--- src/rtl/tank_arena_ctrl_if.sv ---
// Tank arena controller bus.
// Groups the map ROM load port, tank move request/grant signals, bullet
// resolution signals and the renderer wall read port.
//   slave  : the arena controller (drives map_addr, ready, grants, facing,
//            bullet result pulses and vid_wall)
//   master : the surrounding system (ROM, movers, bullet engines, renderer)
interface tank_arena_ctrl_if #(
    parameter int unsigned N_CH = 4,
    parameter int unsigned CW   = 4
);
    localparam int unsigned IDW = (N_CH > 1) ? $clog2(N_CH) : 1;

    // Map ROM load
    logic [2*CW-1:0]     map_addr;
    logic                map_bit;
    logic                ready;
    // Tank moves
    logic [N_CH*CW-1:0]  tank_x;
    logic [N_CH*CW-1:0]  tank_y;
    logic [N_CH-1:0]     tank_req;
    logic [2*N_CH-1:0]   tank_dir;
    logic [N_CH-1:0]     tank_busy;
    logic [N_CH-1:0]     move_grant;
    logic [2*N_CH-1:0]   facing;
    // Bullets
    logic [N_CH-1:0]     bul_active;
    logic [N_CH*CW-1:0]  bul_x;
    logic [N_CH*CW-1:0]  bul_y;
    logic [2*N_CH-1:0]   bul_dir;
    logic [N_CH-1:0]     bul_wall;
    logic [N_CH-1:0]     bul_tank;
    logic [N_CH*IDW-1:0] bul_tank_id;
    logic [N_CH-1:0]     bul_edge;
    // Renderer
    logic [2*CW-1:0]     vid_addr;
    logic                vid_wall;

    modport slave (
        input  map_bit, tank_x, tank_y, tank_req, tank_dir, tank_busy,
               bul_active, bul_x, bul_y, bul_dir, vid_addr,
        output map_addr, ready, move_grant, facing, bul_wall, bul_tank,
               bul_tank_id, bul_edge, vid_wall
    );

    modport master (
        output map_bit, tank_x, tank_y, tank_req, tank_dir, tank_busy,
               bul_active, bul_x, bul_y, bul_dir, vid_addr,
        input  map_addr, ready, move_grant, facing, bul_wall, bul_tank,
               bul_tank_id, bul_edge, vid_wall
    );
endinterface

--- src/rtl/tank_arena_ctrl.sv ---
// Tank arena controller.
// Loads the wall bitmap from the map ROM after reset, then scans one slot per
// cycle: slots 0..N_CH-1 arbitrate tank moves, slots N_CH..2*N_CH-1 resolve
// bullets (edge, wall with wall clearing, tank hit). All result pulses are
// registered one cycle after the slot is evaluated.
// Ports:
//   i_clk     system clock
//   i_resetn  asynchronous active-low reset
//   bus       tank_arena_ctrl_if slave (ROM load, tank moves, bullets, video read)
module tank_arena_ctrl #(
    parameter int unsigned N_CH     = 4,
    parameter int unsigned CW       = 4,
    parameter int unsigned GRID_MAX = 12
) (
    input  logic             i_clk,
    input  logic             i_resetn,
    tank_arena_ctrl_if.slave bus
);
    localparam int unsigned IDW   = (N_CH > 1) ? $clog2(N_CH) : 1;
    localparam int unsigned AW    = 2 * CW;
    localparam int unsigned NCELL = 1 << AW;
    localparam int unsigned NSLOT = 2 * N_CH;
    localparam int unsigned SW    = $clog2(NSLOT);
    localparam logic [CW:0] GMAX  = (CW + 1)'(GRID_MAX);

    typedef enum logic {StLoad, StScan} state_e;

    state_e              r_state, w_state_next;
    logic [AW-1:0]       r_load_cnt;
    logic                r_ready;
    logic [SW-1:0]       r_slot;
    logic                r_map [NCELL];
    logic [N_CH-1:0]     r_claim_v;
    logic [AW-1:0]       r_claim_cell [N_CH];
    logic [N_CH-1:0]     r_busy_q;
    logic [N_CH-1:0]     r_grant, r_bul_wall, r_bul_tank, r_bul_edge;
    logic [2*N_CH-1:0]   r_facing;
    logic [N_CH*IDW-1:0] r_bul_id;
    logic                r_vid_wall;

    logic                w_is_bul;
    logic [SW-1:0]       w_idx;
    logic [CW-1:0]       w_cur_x, w_cur_y;
    logic [1:0]          w_dir;
    logic [CW:0]         w_tx, w_ty;
    logic                w_oob;
    logic [AW-1:0]       w_tcell;
    logic                w_tgt_wall;
    logic                w_hit_tank;
    logic [IDW-1:0]      w_hit_id;
    logic                w_claim_hit;
    logic                w_tank_eval, w_tank_ok, w_bul_eval;

    // Current slot decode, target cell and collision checks
    always_comb begin
        w_is_bul = (r_slot >= SW'(N_CH));
        w_idx    = w_is_bul ? (r_slot - SW'(N_CH)) : r_slot;
        if (w_is_bul) begin
            w_cur_x = bus.bul_x[w_idx*CW +: CW];
            w_cur_y = bus.bul_y[w_idx*CW +: CW];
            w_dir   = bus.bul_dir[w_idx*2 +: 2];
        end else begin
            w_cur_x = bus.tank_x[w_idx*CW +: CW];
            w_cur_y = bus.tank_y[w_idx*CW +: CW];
            w_dir   = bus.tank_dir[w_idx*2 +: 2];
        end

        // One extra bit so a step past GRID_MAX cannot wrap back into range
        w_tx  = {1'b0, w_cur_x};
        w_ty  = {1'b0, w_cur_y};
        w_oob = 1'b0;
        case (w_dir)
            2'd0: begin
                w_oob = (w_cur_y == '0);
                w_ty  = w_ty - 1'b1;
            end
            2'd1: begin
                w_ty  = w_ty + 1'b1;
                w_oob = (w_ty > GMAX);
            end
            2'd2: begin
                w_oob = (w_cur_x == '0);
                w_tx  = w_tx - 1'b1;
            end
            default: begin
                w_tx  = w_tx + 1'b1;
                w_oob = (w_tx > GMAX);
            end
        endcase
        w_tcell    = {w_ty[CW-1:0], w_tx[CW-1:0]};
        w_tgt_wall = r_map[w_tcell];

        // Descending scan so the lowest matching tank index wins
        w_hit_tank  = 1'b0;
        w_hit_id    = '0;
        w_claim_hit = 1'b0;
        for (int k = N_CH - 1; k >= 0; k--) begin
            if (k != int'(w_idx)) begin
                if (bus.tank_x[k*CW +: CW] == w_tx[CW-1:0] &&
                    bus.tank_y[k*CW +: CW] == w_ty[CW-1:0]) begin
                    w_hit_tank = 1'b1;
                    w_hit_id   = IDW'(k);
                end
                if (r_claim_v[k] && r_claim_cell[k] == w_tcell) begin
                    w_claim_hit = 1'b1;
                end
            end
        end

        w_tank_eval = (r_state == StScan) && !w_is_bul && bus.tank_req[w_idx] &&
                      !bus.tank_busy[w_idx] && !r_claim_v[w_idx];
        w_tank_ok   = w_tank_eval && !(w_oob || w_tgt_wall || w_hit_tank || w_claim_hit);
        w_bul_eval  = (r_state == StScan) && w_is_bul && bus.bul_active[w_idx];
    end

    always_comb begin
        w_state_next = r_state;
        case (r_state)
            StLoad:  if (&r_load_cnt) w_state_next = StScan;
            default: w_state_next = StScan;
        endcase
    end

    always_ff @(posedge i_clk or negedge i_resetn) begin
        if (!i_resetn) begin
            r_state    <= StLoad;
            r_load_cnt <= '0;
            r_ready    <= 1'b0;
            r_slot     <= '0;
            r_claim_v  <= '0;
            for (int k = 0; k < N_CH; k++) r_claim_cell[k] <= '0;
            r_busy_q   <= '0;
            r_grant    <= '0;
            r_bul_wall <= '0;
            r_bul_tank <= '0;
            r_bul_edge <= '0;
            r_facing   <= '0;
            r_bul_id   <= '0;
            r_vid_wall <= 1'b0;
        end else begin
            r_state    <= w_state_next;
            r_grant    <= '0;
            r_bul_wall <= '0;
            r_bul_tank <= '0;
            r_bul_edge <= '0;
            r_busy_q   <= bus.tank_busy;
            r_vid_wall <= r_map[bus.vid_addr];

            if (r_state == StLoad) begin
                r_load_cnt <= r_load_cnt + 1'b1;
                if (&r_load_cnt) r_ready <= 1'b1;
            end else begin
                r_slot <= (r_slot == SW'(NSLOT - 1)) ? '0 : r_slot + 1'b1;
            end

            // A claim holds the target cell until the mover finishes animating
            r_claim_v <= r_claim_v & ~(r_busy_q & ~bus.tank_busy);

            if (w_tank_eval) begin
                r_facing[w_idx*2 +: 2] <= w_dir;
                if (w_tank_ok) begin
                    r_grant[w_idx]      <= 1'b1;
                    r_claim_v[w_idx]    <= 1'b1;
                    r_claim_cell[w_idx] <= w_tcell;
                end
            end

            if (w_bul_eval) begin
                if (w_oob) begin
                    r_bul_edge[w_idx] <= 1'b1;
                end else if (w_tgt_wall) begin
                    r_bul_wall[w_idx] <= 1'b1;
                end else if (w_hit_tank) begin
                    r_bul_tank[w_idx]            <= 1'b1;
                    r_bul_id[w_idx*IDW +: IDW]   <= w_hit_id;
                end
            end
        end
    end

    // Bitmap is not reset: LOAD rewrites every cell
    always_ff @(posedge i_clk) begin
        if (r_state == StLoad) begin
            r_map[r_load_cnt] <= bus.map_bit;
        end else if (w_bul_eval && !w_oob && w_tgt_wall) begin
            r_map[w_tcell] <= 1'b0;
        end
    end

    assign bus.map_addr    = r_load_cnt;
    assign bus.ready       = r_ready;
    assign bus.move_grant  = r_grant;
    assign bus.facing      = r_facing;
    assign bus.bul_wall    = r_bul_wall;
    assign bus.bul_tank    = r_bul_tank;
    assign bus.bul_tank_id = r_bul_id;
    assign bus.bul_edge    = r_bul_edge;
    assign bus.vid_wall    = r_vid_wall;
endmodule

--- src/flat_wrapper.sv ---
// flat-port wrapper written by rule: the top's interface ports become plain ports
module tank_arena_ctrl_flat 
#(
    parameter int unsigned N_CH     = 4,
    parameter int unsigned CW       = 4,
    parameter int unsigned GRID_MAX = 12
)
  (i_clk, i_resetn, bus_map_bit, bus_tank_x, bus_tank_y, bus_tank_req, bus_tank_dir, bus_tank_busy, bus_bul_active, bus_bul_x, bus_bul_y, bus_bul_dir, bus_vid_addr, bus_map_addr, bus_ready, bus_move_grant, bus_facing, bus_bul_wall, bus_bul_tank, bus_bul_tank_id, bus_bul_edge, bus_vid_wall);
  tank_arena_ctrl_if #(.N_CH(N_CH), .CW(CW)) bus_i ();
  input  logic i_clk;
  input  logic i_resetn;
  input wire logic [$bits(bus_i.map_bit)-1:0] bus_map_bit;
  input wire logic [$bits(bus_i.tank_x)-1:0] bus_tank_x;
  input wire logic [$bits(bus_i.tank_y)-1:0] bus_tank_y;
  input wire logic [$bits(bus_i.tank_req)-1:0] bus_tank_req;
  input wire logic [$bits(bus_i.tank_dir)-1:0] bus_tank_dir;
  input wire logic [$bits(bus_i.tank_busy)-1:0] bus_tank_busy;
  input wire logic [$bits(bus_i.bul_active)-1:0] bus_bul_active;
  input wire logic [$bits(bus_i.bul_x)-1:0] bus_bul_x;
  input wire logic [$bits(bus_i.bul_y)-1:0] bus_bul_y;
  input wire logic [$bits(bus_i.bul_dir)-1:0] bus_bul_dir;
  input wire logic [$bits(bus_i.vid_addr)-1:0] bus_vid_addr;
  output wire logic [$bits(bus_i.map_addr)-1:0] bus_map_addr;
  output wire logic [$bits(bus_i.ready)-1:0] bus_ready;
  output wire logic [$bits(bus_i.move_grant)-1:0] bus_move_grant;
  output wire logic [$bits(bus_i.facing)-1:0] bus_facing;
  output wire logic [$bits(bus_i.bul_wall)-1:0] bus_bul_wall;
  output wire logic [$bits(bus_i.bul_tank)-1:0] bus_bul_tank;
  output wire logic [$bits(bus_i.bul_tank_id)-1:0] bus_bul_tank_id;
  output wire logic [$bits(bus_i.bul_edge)-1:0] bus_bul_edge;
  output wire logic [$bits(bus_i.vid_wall)-1:0] bus_vid_wall;
  assign bus_i.map_bit = bus_map_bit;
  assign bus_i.tank_x = bus_tank_x;
  assign bus_i.tank_y = bus_tank_y;
  assign bus_i.tank_req = bus_tank_req;
  assign bus_i.tank_dir = bus_tank_dir;
  assign bus_i.tank_busy = bus_tank_busy;
  assign bus_i.bul_active = bus_bul_active;
  assign bus_i.bul_x = bus_bul_x;
  assign bus_i.bul_y = bus_bul_y;
  assign bus_i.bul_dir = bus_bul_dir;
  assign bus_i.vid_addr = bus_vid_addr;
  assign bus_map_addr = bus_i.map_addr;
  assign bus_ready = bus_i.ready;
  assign bus_move_grant = bus_i.move_grant;
  assign bus_facing = bus_i.facing;
  assign bus_bul_wall = bus_i.bul_wall;
  assign bus_bul_tank = bus_i.bul_tank;
  assign bus_bul_tank_id = bus_i.bul_tank_id;
  assign bus_bul_edge = bus_i.bul_edge;
  assign bus_vid_wall = bus_i.vid_wall;
  tank_arena_ctrl #(.N_CH(N_CH), .CW(CW), .GRID_MAX(GRID_MAX)) u_core (.i_clk(i_clk), .i_resetn(i_resetn), .bus(bus_i));
endmodule
--- config.mk ---
export PLATFORM = asap7
export DESIGN_NAME = tank_arena_ctrl_flat
export DESIGN_NICKNAME = d
export VERILOG_FILES = /design/src/rtl/tank_arena_ctrl_if.sv /design/src/rtl/tank_arena_ctrl.sv /design/src/flat_wrapper.sv
export SDC_FILE = /design/constraint.sdc
export NUM_CORES = 1
export LEC_CHECK = 0
export ABC_AREA = 0
export ABC_CLOCK_PERIOD_IN_PS = 640
export BUFFER_PORTS_ARGS = -buffer_cell BUFx2_ASAP7_75t_R
export CORE_UTILIZATION = 57
export CORNER = TC
export DETAILED_ROUTE_END_ITERATION = 8
export GPL_TIMING_DRIVEN = 0
export PLACE_DENSITY = 0.8
export SLEW_MARGIN = 20
export SYNTH_ARGS = -nofsm -noshare
export SYNTH_HDL_FRONTEND = slang
export SYNTH_SLANG_ARGS = --single-unit
--- constraint.sdc ---
# times in ps, capacitances in fF
create_clock -name i_clk -period 640 [get_ports i_clk]
set_input_delay 128 -clock i_clk [delete_from_list [all_inputs] [get_ports i_clk]]
set_output_delay 128 -clock i_clk [all_outputs]
set_load 2 [all_outputs]
# Word-level counts from Yosys, hierarchy flattened

Memories as Yosys holds them, arrays and structs flattened. A register that Yosys moved wholly into a read port is not among the register bits.
Cells that the tools add are included.

Flip-flop bits (word level): 85
Bits in writable memories: 256
Output and inout bits: 42
Logic and storage cells: 175
Memories: 1

Memory list:

| memory       | words | bits a word | rd ports | clocked after Yosys merged registers in | wr ports | RTL line              | text |
|---|---|---|---|---|---|---|---|
| u_core.r_map | 256   | 1           | 2        | 1                                       | 1        | tank_arena_ctrl.sv:32 | `logic r_map [NCELL];` |

$add $sub $neg: 8
Order comparisons: 7
Equality and inequality tests: 18
Shifts and indexed selects: 9
Muxes and demuxes: 69
Bitwise gates (word level): 9
Reductions and logical operators: 38

Operator list:

| kind                                                 | count |
|---|---|
| variable part select 2 x 34 -> 8 bit                 | 2 |
| variable part select 16 x 6 -> 4 bit                 | 4 |
| two-way mux 4 bit                                    | 15 |
| negation 4 -> 34 bit                                 | 1 |
| variable shift 2 x 34 -> 8 bit, first input constant | 1 |
| bitwise mux 32 bit                                   | 1 |
| == test 4 bit                                        | 8 |
| == test 8 bit                                        | 4 |
| two-way mux 1 bit                                    | 29 |
| logical AND 1 bit                                    | 19 |
| two-way mux 2 bit                                    | 9 |
| bitwise mux 8 bit                                    | 2 |
| demux 8 bit (select 2 bit)                           | 1 |
| two-way mux 8 bit                                    | 2 |
| one-hot mux 4 bit (2 select lines)                   | 2 |
| variable part select 8 x 5 -> 2 bit                  | 2 |
| adder 4 x 1 -> 5 bit, second input constant          | 2 |
| > comparator 5 x 4 -> 1 bit, second input constant   | 2 |
| AND reduction 9 bit                                  | 1 |
| adder 8 x 1 -> 8 bit, second input constant          | 1 |
| AND 4 bit                                            | 2 |
| binary-select mux 1 bit (select 2 bit)               | 4 |
| zero test 4 bit                                      | 2 |
| inverter 4 bit                                       | 2 |
| 28 further kinds                                     | 40 |

# Logic depth before layout (Yosys ltp)

Gate-level depths: netlist (run 1).

Depth in word-level cells: 23
Depth in mapped cells: 22

# Least setup slack after synthesis (run 1)

OpenSTA, ideal clock, no wires.

Path type: input -> register
From: input port bus_tank_x[0]
To: memory u_core.r_map[154]
Library setup time: 18.0 ps
Arrival time: 652.9 ps
Setup slack: -30.9 ps
Stages: 19
Path buffers: 6
Cells stage by stage: NAND2x1 > OA211x2 > AOI221x1 > AND2x2 > BUFx6f > XNOR2x2 > BUFx2 > BUFx2 > AO21x1 > OA33x2 > NAND2x1 > AOI221x1 > AO221x1 > AOI221x1 > BUFx3 > BUFx3 > BUFx2 > AO221x1 > OA21x2

Word-level cells in the longest chain between the ends: 13

RTL lines:

| what                                                          | RTL line              | text |
|---|---|---|
| from (decl)                                                   | flat_wrapper.sv:13    | `input wire logic [$bits(bus_i.tank_x)-1:0] bus_tank_x;` |
| variable part select 16 x 6 -> 4 bit (*)                      | tank_arena_ctrl.sv:63 | `w_cur_x = bus.tank_x[w_idx*CW +: CW];` |
| two-way mux 4 bit (*)                                         | tank_arena_ctrl.sv:58 | `if (w_is_bul) begin` |
| branches (longest 11 deep; another with adder 4 x 1 -> 5 bit) | n/a                   |  |
| to (decl)                                                     | tank_arena_ctrl.sv:32 |  |

Mark *: on every way between the ends.

# Worst setup path after layout (run 1)

From: register u_core.r_slot[1]
To: memory u_core.r_map[7]

Word-level cells in the longest chain between the ends: 15

RTL lines:

| what                                                          | RTL line               | text |
|---|---|---|
| from (decl)                                                   | tank_arena_ctrl.sv:31  | `logic [SW-1:0] r_slot;` |
| from (signal assigned)                                        | tank_arena_ctrl.sv:153 | `r_slot <= (r_slot == SW'(NSLOT - 1)) ? '0 : r_slot + 1'b1;` |
| branches (longest 15 deep; another with adder 4 x 1 -> 5 bit) | n/a                    |  |

Several ways; the timed one is not identified. The select of a mux whose other input is x is not followed.

==> impl_summary.txt, run 1 <==
----------------------------------------------------
[Floorplan]
  Row count ... 101
  Die area ... 867 um^2
  Placeable core region ... approximately 750 um^2
  Initial Utilization ... 0.575
  I/O pin total ... around 150
  Vertical extent of the die ... just under 30 um
  Width of the die ... 29.4 um

[Pwr]
  Power, Total ... 1.56 mW
  VDD IR max ... approximately 0.0034 V
  Pwr per Cell Area ... about 3200 mW/mm^2
  Leakage component of the power ... approximately 500 nW

[Synth]
  Count of state elements after synthesis ... ~340
  Count of cell types in the netlist ... 45
  Post-synthesis instance area ... about 430 um^2
  Mean post-synth cell area ... 0.117 um^2
  Yosys warning count ... 1
  Share of synthesized area occupied by flip-flops and latches ... 0.250
  Number of cells produced by synthesis ... roughly 3700

[Layout]
  Antenna diodes ... 0
  Final #Nets ... just over 4000
  Most common cell after layout, fill and taps aside ... BUFx2_ASAP7_75t_R
  Fraction of layout cells with a size suffix above 1 ... 0.398
  Commonest non-fill, non-tap cells in the layout ... BUFx2_ASAP7_75t_R, AO21x1_ASAP7_75t_R, INVx1_ASAP7_75t_R
  Relative area change from synthesis to final layout ... 14.9%

[Drt]
  Per-cell via count in the routed design ... approximately 11
  Vias ... roughly 46000
  DRT antenna net count ... 0
  Post-detailed-route DRC marker count ... 0
  Initial detailed-routing violation count ... approximately 2300
  Detailed-routing iteration count for the pre-antenna-repair pass ... 7
  Drt wl/cell ... 4.61 um
  DRT Wirelength ... just under 20000 um

[Place]
  Number of I/O port buffers ... 140
  Placer's final routability congestion estimate ... 0.822
  Half-perimeter wire length of the detailed placement result ... roughly 14000 um
  Setup Slack @ Placement ... -163 ps

[Critical path]
  Top fanout value on the critical path ... 12
  Reg-to-reg setup timing slack ... -96 ps
  Kind of launch point of the worst setup path ... flop
  Capturing element type of the critical path ... flop
  Worst path required time ... 719 ps
  Worst setup path category ... reg2reg
  Launch instance of the worst register-to-register path ... u_core.r_slot[1]
  Crit path DAT ... roughly 810 ps
  Worst reg2reg path endpoint ... u_core.r_map[7]
  R2R depth ... 20

[Global routing]
  Via count of the first global-routing pass ... 36400
  Gr usage total ... 0.257
  Maximum number of pins on one net before global-route repair ... 39
  Global-route wire length before repair ... between 20000 and 30000 um
  Global-route congestion overflow total ... 0

[Clock tree]
  Clock tree from TritonCTS ... built
  CTS hold repair buffers ... 0
  Clock latency on the worst-skew pair ... roughly 100 ps
  Post-CTS clock slew at the launch and capture registers of the worst setup and hold paths ... 22 ps
  CTS H-tree depth ... 1
  Sink count of the clock tree ... 342
  Cell at the root of the clock tree ... BUFx8_ASAP7_75t_R
  Number of buffers inserted during clock tree synthesis ... 21
  Number of buffers on the longest clock path ... 3

[STA]
  Sum Neg Setup Slack ... -24079 ps
  Final setup violating endpoints ... 312
  Final critical-path required period ... 736 ps
  Setup repair after global routing missed its margin ... yes
  Highest clock rate ... roughly 1.4 GHz
  Max Clock Skew ... ~15 ps
  Slack of the critical path ... -95.7 ps
  Worst Max-Slew Pin Slew ... 132 ps
  Hold Fails Final Rpt ... 0
  Slew HR ... 0.588
  Share of the cycle needed by the critical path after routing ... 1.15
  Final max-slew violation count ... 0

[Worst hold path]
  End of the worst hold path ... u_core.r_busy_q[1]
  Source of the worst hold timing path ... bus_tank_busy[1]
  Class of the worst hold path ... in2reg
  Hold-critical path depth ... 1

[Status]
  Violations in the final reports ... setup timing
  Run status ... finished, violations left

[Flow run]
  Max-capacitance violation count ... 0

----------------------------------------------------
## repair_timing
action	in CTS	in global routing
gates cloned	29	14
pin swaps	66	66
endpoints found under the setup margin	312	312
setup buffers	58	19
resized for setup	272	77
## how the worst max path moves through the flow
stage	startpoint	end	slack [ps]	cells after the start
finish	u_core.r_slot[1]	u_core.r_map[7]	-96	20
global route	u_core.r_slot[1]	u_core.r_map[141]	-93	22
CTS	u_core.r_slot[0]	u_core.r_map[226]	-67	21
detailed placement	bus_tank_dir[6]	u_core.r_map[47]	-163	20
global placement	bus_tank_x[0]	u_core.r_map[47]	-164	20
floorplan	bus_bul_x[5]	u_core.r_map[138]	-19	18
## cell type report
type | count | area, um^2
inverter | 360 | 15.9
clock inverter | 7 | 1.08
buffer | 421 | 45.7
sequential | 342 | 107
clock buffer | 31 | 8.15
fill | 3933 | 254
timing repair buffer | 260 | 28.1
tap | 253 | 7.38
tie | 86 | 3.76
multi-input combinational | 2527 | 276
## per-layer routing
metal,wire length [um],track usage,vias up
M1,-,-,14200
M2,4620,0.475,22300
M3,8010,0.454,6870
M4,4570,0.185,1805
M5,1920,0.134,398
M6,441,0.0218,71
M7,205,0.0319,-
## cell families after synthesis
group	synth area share
xor+xnor	0.0236
buf+inv	0.112
flops	0.250
other cells	0.000102
compound gates	0.389
simple gates	0.226
## cells in the mapped netlist, drive strengths merged
| cell type | count | area [um^2] |
|---|---|---|
| NOR2 | 167 | 14.6 |
| TIEHI | 1 | 0.0437 |
| AOI21 | 50 | 5.83 |
| AO211 | 4 | 0.933 |
| AOI22 | 148 | 21.6 |
| OR2 | 64 | 5.60 |
| AO21 | 375 | 32.8 |
| AO31 | 4 | 0.933 |
| NAND2 | 148 | 12.9 |
| NOR3 | 1 | 0.160 |
| INV | 360 | 15.8 |
| OAI21 | 48 | 5.60 |
| OA222 | 5 | 0.875 |
| OR3 | 85 | 7.44 |
| BUF | 424 | 32.1 |
| AOI211 | 5 | 0.875 |
| AO221 | 191 | 27.8 |
| OA22 | 10 | 1.46 |
| OA31 | 3 | 0.656 |
| OA211 | 167 | 19.5 |
| AO32 | 9 | 1.05 |
| OR4 | 51 | 5.21 |
| DFFASRHQN | 86 | 32.6 |
| XOR2 | 9 | 1.44 |
| NAND3 | 6 | 0.962 |
| XNOR2 | 54 | 8.68 |
| AO22 | 19 | 2.49 |
| AND4 | 171 | 17.5 |
| OA221 | 6 | 1.40 |
| DFFHQN | 256 | 74.6 |
| AND2 | 179 | 15.7 |
| OA33 | 127 | 18.5 |
| AOI221 | 9 | 1.84 |
| OR5 | 7 | 0.816 |
| AND3 | 180 | 15.7 |
| AND5 | 2 | 0.233 |
| OA21 | 223 | 22.8 |
## flip-flops by register name, summed over array words and instances, names as in the netlist
name and cells:
u_core.bus.bul_tank_id 8, u_core.r_map 256, u_core.r_claim_v 4, u_core.r_claim_cell 32, u_core.bus.bul_wall 4, u_core.r_busy_q 4, u_core.bus.vid_wall 1, u_core.r_state 1
u_core.bus.move_grant 4, u_core.bus.facing 8, u_core.r_slot 3, u_core.bus.ready 1, u_core.bus.bul_edge 4, u_core.bus.map_addr 8, u_core.bus.bul_tank 4
## metrics by stage
stage / util / hold slack, ps / std cells / area (um^2)
after floorplan: - / 53.8 / 3739 / 438
after global placement: 0.610 / 56.3 / 4132 / 455
after detailed placement: 0.611 / 57.8 / 4134 / 456
after CTS: 0.651 / 28.4 / 4258 / 486
after global routing: 0.660 / 28.9 / 4287 / 493
final: 0.660 / 26.7 / 4287 / 493
## report_power, final
group / total, mW / internal (mW) / switching (mW)
clock network: 0.531 / 0.274 / 0.257
logic: 0.438 / 0.196 / 0.242
registers: 0.591 / 0.583 / 0.00830
## critical path, cell delays in order, from the launching register on
cell and delay (ps):
DFFASRHQNx1_ASAP7_75t_R 65, BUFx6f_ASAP7_75t_R 26, AND2x4_ASAP7_75t_R 21, OA211x2_ASAP7_75t_R 40, AOI221x1_ASAP7_75t_R 30, AND2x2_ASAP7_75t_R 32, BUFx6f_ASAP7_75t_R 21, XNOR2x2_ASAP7_75t_R 50
BUFx6f_ASAP7_75t_R 32, BUFx6f_ASAP7_75t_R 20, AND2x4_ASAP7_75t_R 17, AO221x1_ASAP7_75t_R 32, OA211x2_ASAP7_75t_R 38, OA21x2_ASAP7_75t_R 28, OR3x1_ASAP7_75t_R 31, AO211x2_ASAP7_75t_R 30
AO221x2_ASAP7_75t_R 52, BUFx10_ASAP7_75t_R 38, BUFx12f_ASAP7_75t_R 33, OA211x2_ASAP7_75t_R 34, AOI21x1_ASAP7_75t_R 14
Power figures use the tool's default switching activity.
==> inputs of run 2 (changes only) <==
--- a/config.mk
+++ b/config.mk
@@ -12,7 +12,7 @@
 export CORNER = TC
 export DETAILED_ROUTE_END_ITERATION = 8
 export GPL_TIMING_DRIVEN = 0
-export PLACE_DENSITY = 0.8
+export PLACE_DENSITY = 0.81
 export SLEW_MARGIN = 20
 export SYNTH_ARGS = -nofsm -noshare
 export SYNTH_HDL_FRONTEND = slang
==> constraint.sdc (replaced) <==
# times in ps, capacitances in fF
create_clock -name i_clk -period 640 [get_ports i_clk]
set_input_delay 192 -clock i_clk [delete_from_list [all_inputs] [get_ports i_clk]]
set_output_delay 192 -clock i_clk [all_outputs]
set_load 2 [all_outputs]
==> impl_summary.txt, run 2 (synthesis results as in run 1) <==
----------------------------------------------------
[Floorplan]
  Placeable core region ... 747 um^2 (unchanged)
  Die area ... 867 um^2 (unchanged)
  Row count ... 101 (unchanged)
  Vertical extent of the die ... 29.4 um (unchanged)
  Initial Utilization ... 0.575 (unchanged)
  I/O pin total ... 145 (unchanged)
  Width of the die ... 29.4 um (unchanged)

[Drt]
  DRT antenna net count ... 0 (unchanged)
  Detailed-routing iteration count for the pre-antenna-repair pass ... 8 (was 7)
  Post-detailed-route DRC marker count ... 0 (unchanged)
  Per-cell via count in the routed design ... 10.7 (was 10.6)
  Length of routed wiring on M2 ... 4520 um (was 4620 um)
  M4 WL ... 4740 um (was 4570 um)
  Vias ... 46100 (was 45600)
  Initial detailed-routing violation count ... 2011 (was 2309)
  M3 WL post-DR ... 8060 um (was 8010 um)
  Drt wl/cell ... 4.60 um (was 4.61 um)
  DRT Wirelength ... 19900 um (was 19800 um)

[Pwr]
  Leakage component of the power ... 493 nW (was 487 nW)
  Power, Total ... 1.54 mW (was 1.56 mW)
  Pwr per Cell Area ... 3120 mW/mm^2 (was 3160 mW/mm^2)
  VDD IR max ... 0.00359 V (was 0.00343 V)

[Global routing]
  Global-route congestion overflow total ... 0 (unchanged)
  Gr usage total ... 0.259 (was 0.257)
  Maximum number of pins on one net before global-route repair ... 37 (was 39)
  Via count of the first global-routing pass ... 37200 (was 36400)
  Global-route wire length before repair ... 25900 um (was 25600 um)

[Critical path]
  Worst path required time ... 725 ps (was 719 ps)
  Worst Setup SP ... u_core.r_slot[0] (was u_core.r_slot[1])
  Worst setup path category ... reg2reg (unchanged)
  Launch instance of the worst register-to-register path ... u_core.r_slot[0] (was u_core.r_slot[1])
  Top fanout value on the critical path ... 10 (was 12)
  Largest stage delay on the critical path ... 61 ps (was 65 ps)
  Capturing element type of the critical path ... flop (unchanged)
  Cells along the critical path ... BUFx6f -> BUFx12f -> AND2x4 -> AO21x1 -> OR3x1 -> AND3x4 -> BUFx6f -> XNOR2x2 -> BUFx6f -> BUFx12f -> AND2x2 -> AO21x1 -> OA211x2 -> AOI211x1 -> OA31x2 -> OAI21x1 -> BUFx3 -> AOI221x1 -> BUFx6f -> BUFx12f -> BUFx12f -> AO221x1 -> OA21x2 (was BUFx6f -> AND2x4 -> OA211x2 -> AOI221x1 -> AND2x2 -> BUFx6f -> XNOR2x2 -> BUFx6f -> BUFx6f -> AND2x4 -> AO221x1 -> OA211x2 -> OA21x2 -> OR3x1 -> AO211x2 -> AO221x2 -> BUFx10 -> BUFx12f -> OA211x2 -> AOI21x1)
  Master of the slowest instance on the critical path ... DFFASRHQNx1_ASAP7_75t_R (unchanged)
  Kind of launch point of the worst setup path ... flop (unchanged)
  Crit path DAT ... 823 ps (was 814 ps)

[Layout]
  Flip-flop count of the largest register, all copies and words added ... 256 (unchanged)
  Commonest non-fill, non-tap cells in the layout ... BUFx2_ASAP7_75t_R, AO21x1_ASAP7_75t_R, INVx1_ASAP7_75t_R (unchanged)
  Final #Nets ... 4151 (was 4122)
  Antenna diodes ... 0 (unchanged)
  Layout filler cell count ... 3818 (was 3933)
  Area of the multi-input gates ... 276 um^2 (about the same)
  Fraction of layout cells with a size suffix above 1 ... 0.404 (was 0.398)
  FF+latch area ... 107 um^2 (unchanged)
  Largest regs ... u_core.r_map x256, u_core.r_claim_cell x32 (unchanged)
  Most common cell after layout, fill and taps aside ... BUFx2_ASAP7_75t_R (unchanged)
  Relative area change from synthesis to final layout ... 15.5% (was 14.9%)
  Register with the most flip-flops ... u_core.r_map (unchanged)

[Clock tree]
  Clock tree from TritonCTS ... built (unchanged)
  Number of buffers on the longest clock path ... 3 (unchanged)
  Clock latency on the worst-skew pair ... 101 ps (was 104 ps)
  Post-CTS clock slew at the launch and capture registers of the worst setup and hold paths ... 18 ps (was 22 ps)
  Cell at the root of the clock tree ... BUFx8_ASAP7_75t_R (unchanged)
  CTS H-tree depth ... 1 (unchanged)
  Sink count of the clock tree ... 342 (unchanged)
  CTS hold repair buffers ... 0 (unchanged)
  Number of buffers inserted during clock tree synthesis ... 20 (was 21)

[STA]
  Hold slack ... 56.2 ps (was 26.7 ps)
  Final max-slew violation count ... 0 (unchanged)
  Worst Max-Slew Pin Slew ... 132 ps (about the same)
  Final setup violating endpoints ... 312 (unchanged)
  Share of the cycle needed by the critical path after routing ... 1.15 (about the same)
  Final critical-path required period ... 737 ps (was 736 ps)
  Highest clock rate ... 1.36 GHz (about the same)
  Slack of the critical path ... -97.4 ps (was -95.7 ps)
  Sum Neg Setup Slack ... -24814 ps (was -24079 ps)
  Slew HR ... 0.588 (about the same)
  Max Clock Skew ... 13.6 ps (was 14.6 ps)
  Setup repair after global routing missed its margin ... yes (unchanged)
  Hold Fails Final Rpt ... 0 (unchanged)

[Worst hold path]
  Source of the worst hold timing path ... u_core.bus.bul_tank_id[3] (was bus_tank_busy[1])
  Class of the worst hold path ... reg2reg (was in2reg)

[Status]
  Violations in the final reports ... setup timing (unchanged)
  Run status ... finished, violations left (unchanged)

[Place]
  Number of I/O port buffers ... 140 (unchanged)
  Placer's final routability congestion estimate ... 0.810 (was 0.822)
  Half-perimeter wire length of the detailed placement result ... 14100 um (about the same)

[Flow run]
  Max-capacitance violation count ... 0 (unchanged)

----------------------------------------------------
run 2: stage by stage:
stage	cell area [um^2]	setup WS [ps]	std cells	util
after global placement	456	-232	4132	0.610
after detailed placement	456	-231	4134	0.611
after CTS	491	-65.1	4289	0.658
after global routing	496	-92.8	4315	0.664
final	496	-97.4	4315	0.664
after floorplan	438	-83.1	3739	-
run 2: timing repair:
item,in CTS,in global routing
endpoints found under the setup margin,312,312
cloned,32,6
resized for setup,334,32
pin swaps,69,34
setup buffers,88,22
run 2: area by class of cell:
class	count	share of cell area
multi-input cells	2527	0.557
flip-flops and latches	342	0.216
plain buffers	423	0.0942
repair buffers	288	0.0607
inverters	360	0.0324
clock buffers	34	0.0158
well taps	253	0.0149
tie cells	86	0.00759
clock inverters	2	0.000794
run 2: report_power, final:
group          switching (mW)  internal [mW]  leakage [nW]
Sequential            0.00832          0.583          71.2
Combinational           0.248          0.207           409
Clock                   0.247          0.251          12.0
run 2: layer usage:
layer | vias to the layer above | share of wire | track usage
M7 | - | 0.0028 | 0.000710
M6 | 43 | 0.016 | 0.00384
M5 | 342 | 0.11 | 0.152
M4 | 1789 | 0.24 | 0.193
M3 | 7095 | 0.41 | 0.470
M2 | 22600 | 0.23 | 0.474
M1 | 14200 | - | -
run 2: worst max-delay path: cells and delay by family (launching register included):
family / cells / cell delay, ps
flip-flops: 1 / 61
AND/OR/NAND/NOR: 4 / 112
buffers and inverters: 9 / 226
AO/OA/AOI/OAI: 9 / 249
XOR/XNOR: 1 / 40
run 2: final timing paths:
| check | endpoint | slack, ps | cells past startpoint |
|---|---|---|---|
| min in group asynchronous | u_core.bus.facing[6] | 102 | 1 |
| worst min register to register | u_core.bus.bul_tank_id[3] | 56 | 1 |
| worst max register to register | u_core.r_map[107] | -97 | 23 |
| worst min-delay path | u_core.bus.bul_tank_id[3] | 56 | 1 |
| max in group asynchronous | u_core.bus.bul_wall[0] | 416 | 3 |
| worst max-delay path | u_core.r_map[107] | -97 | 23 |
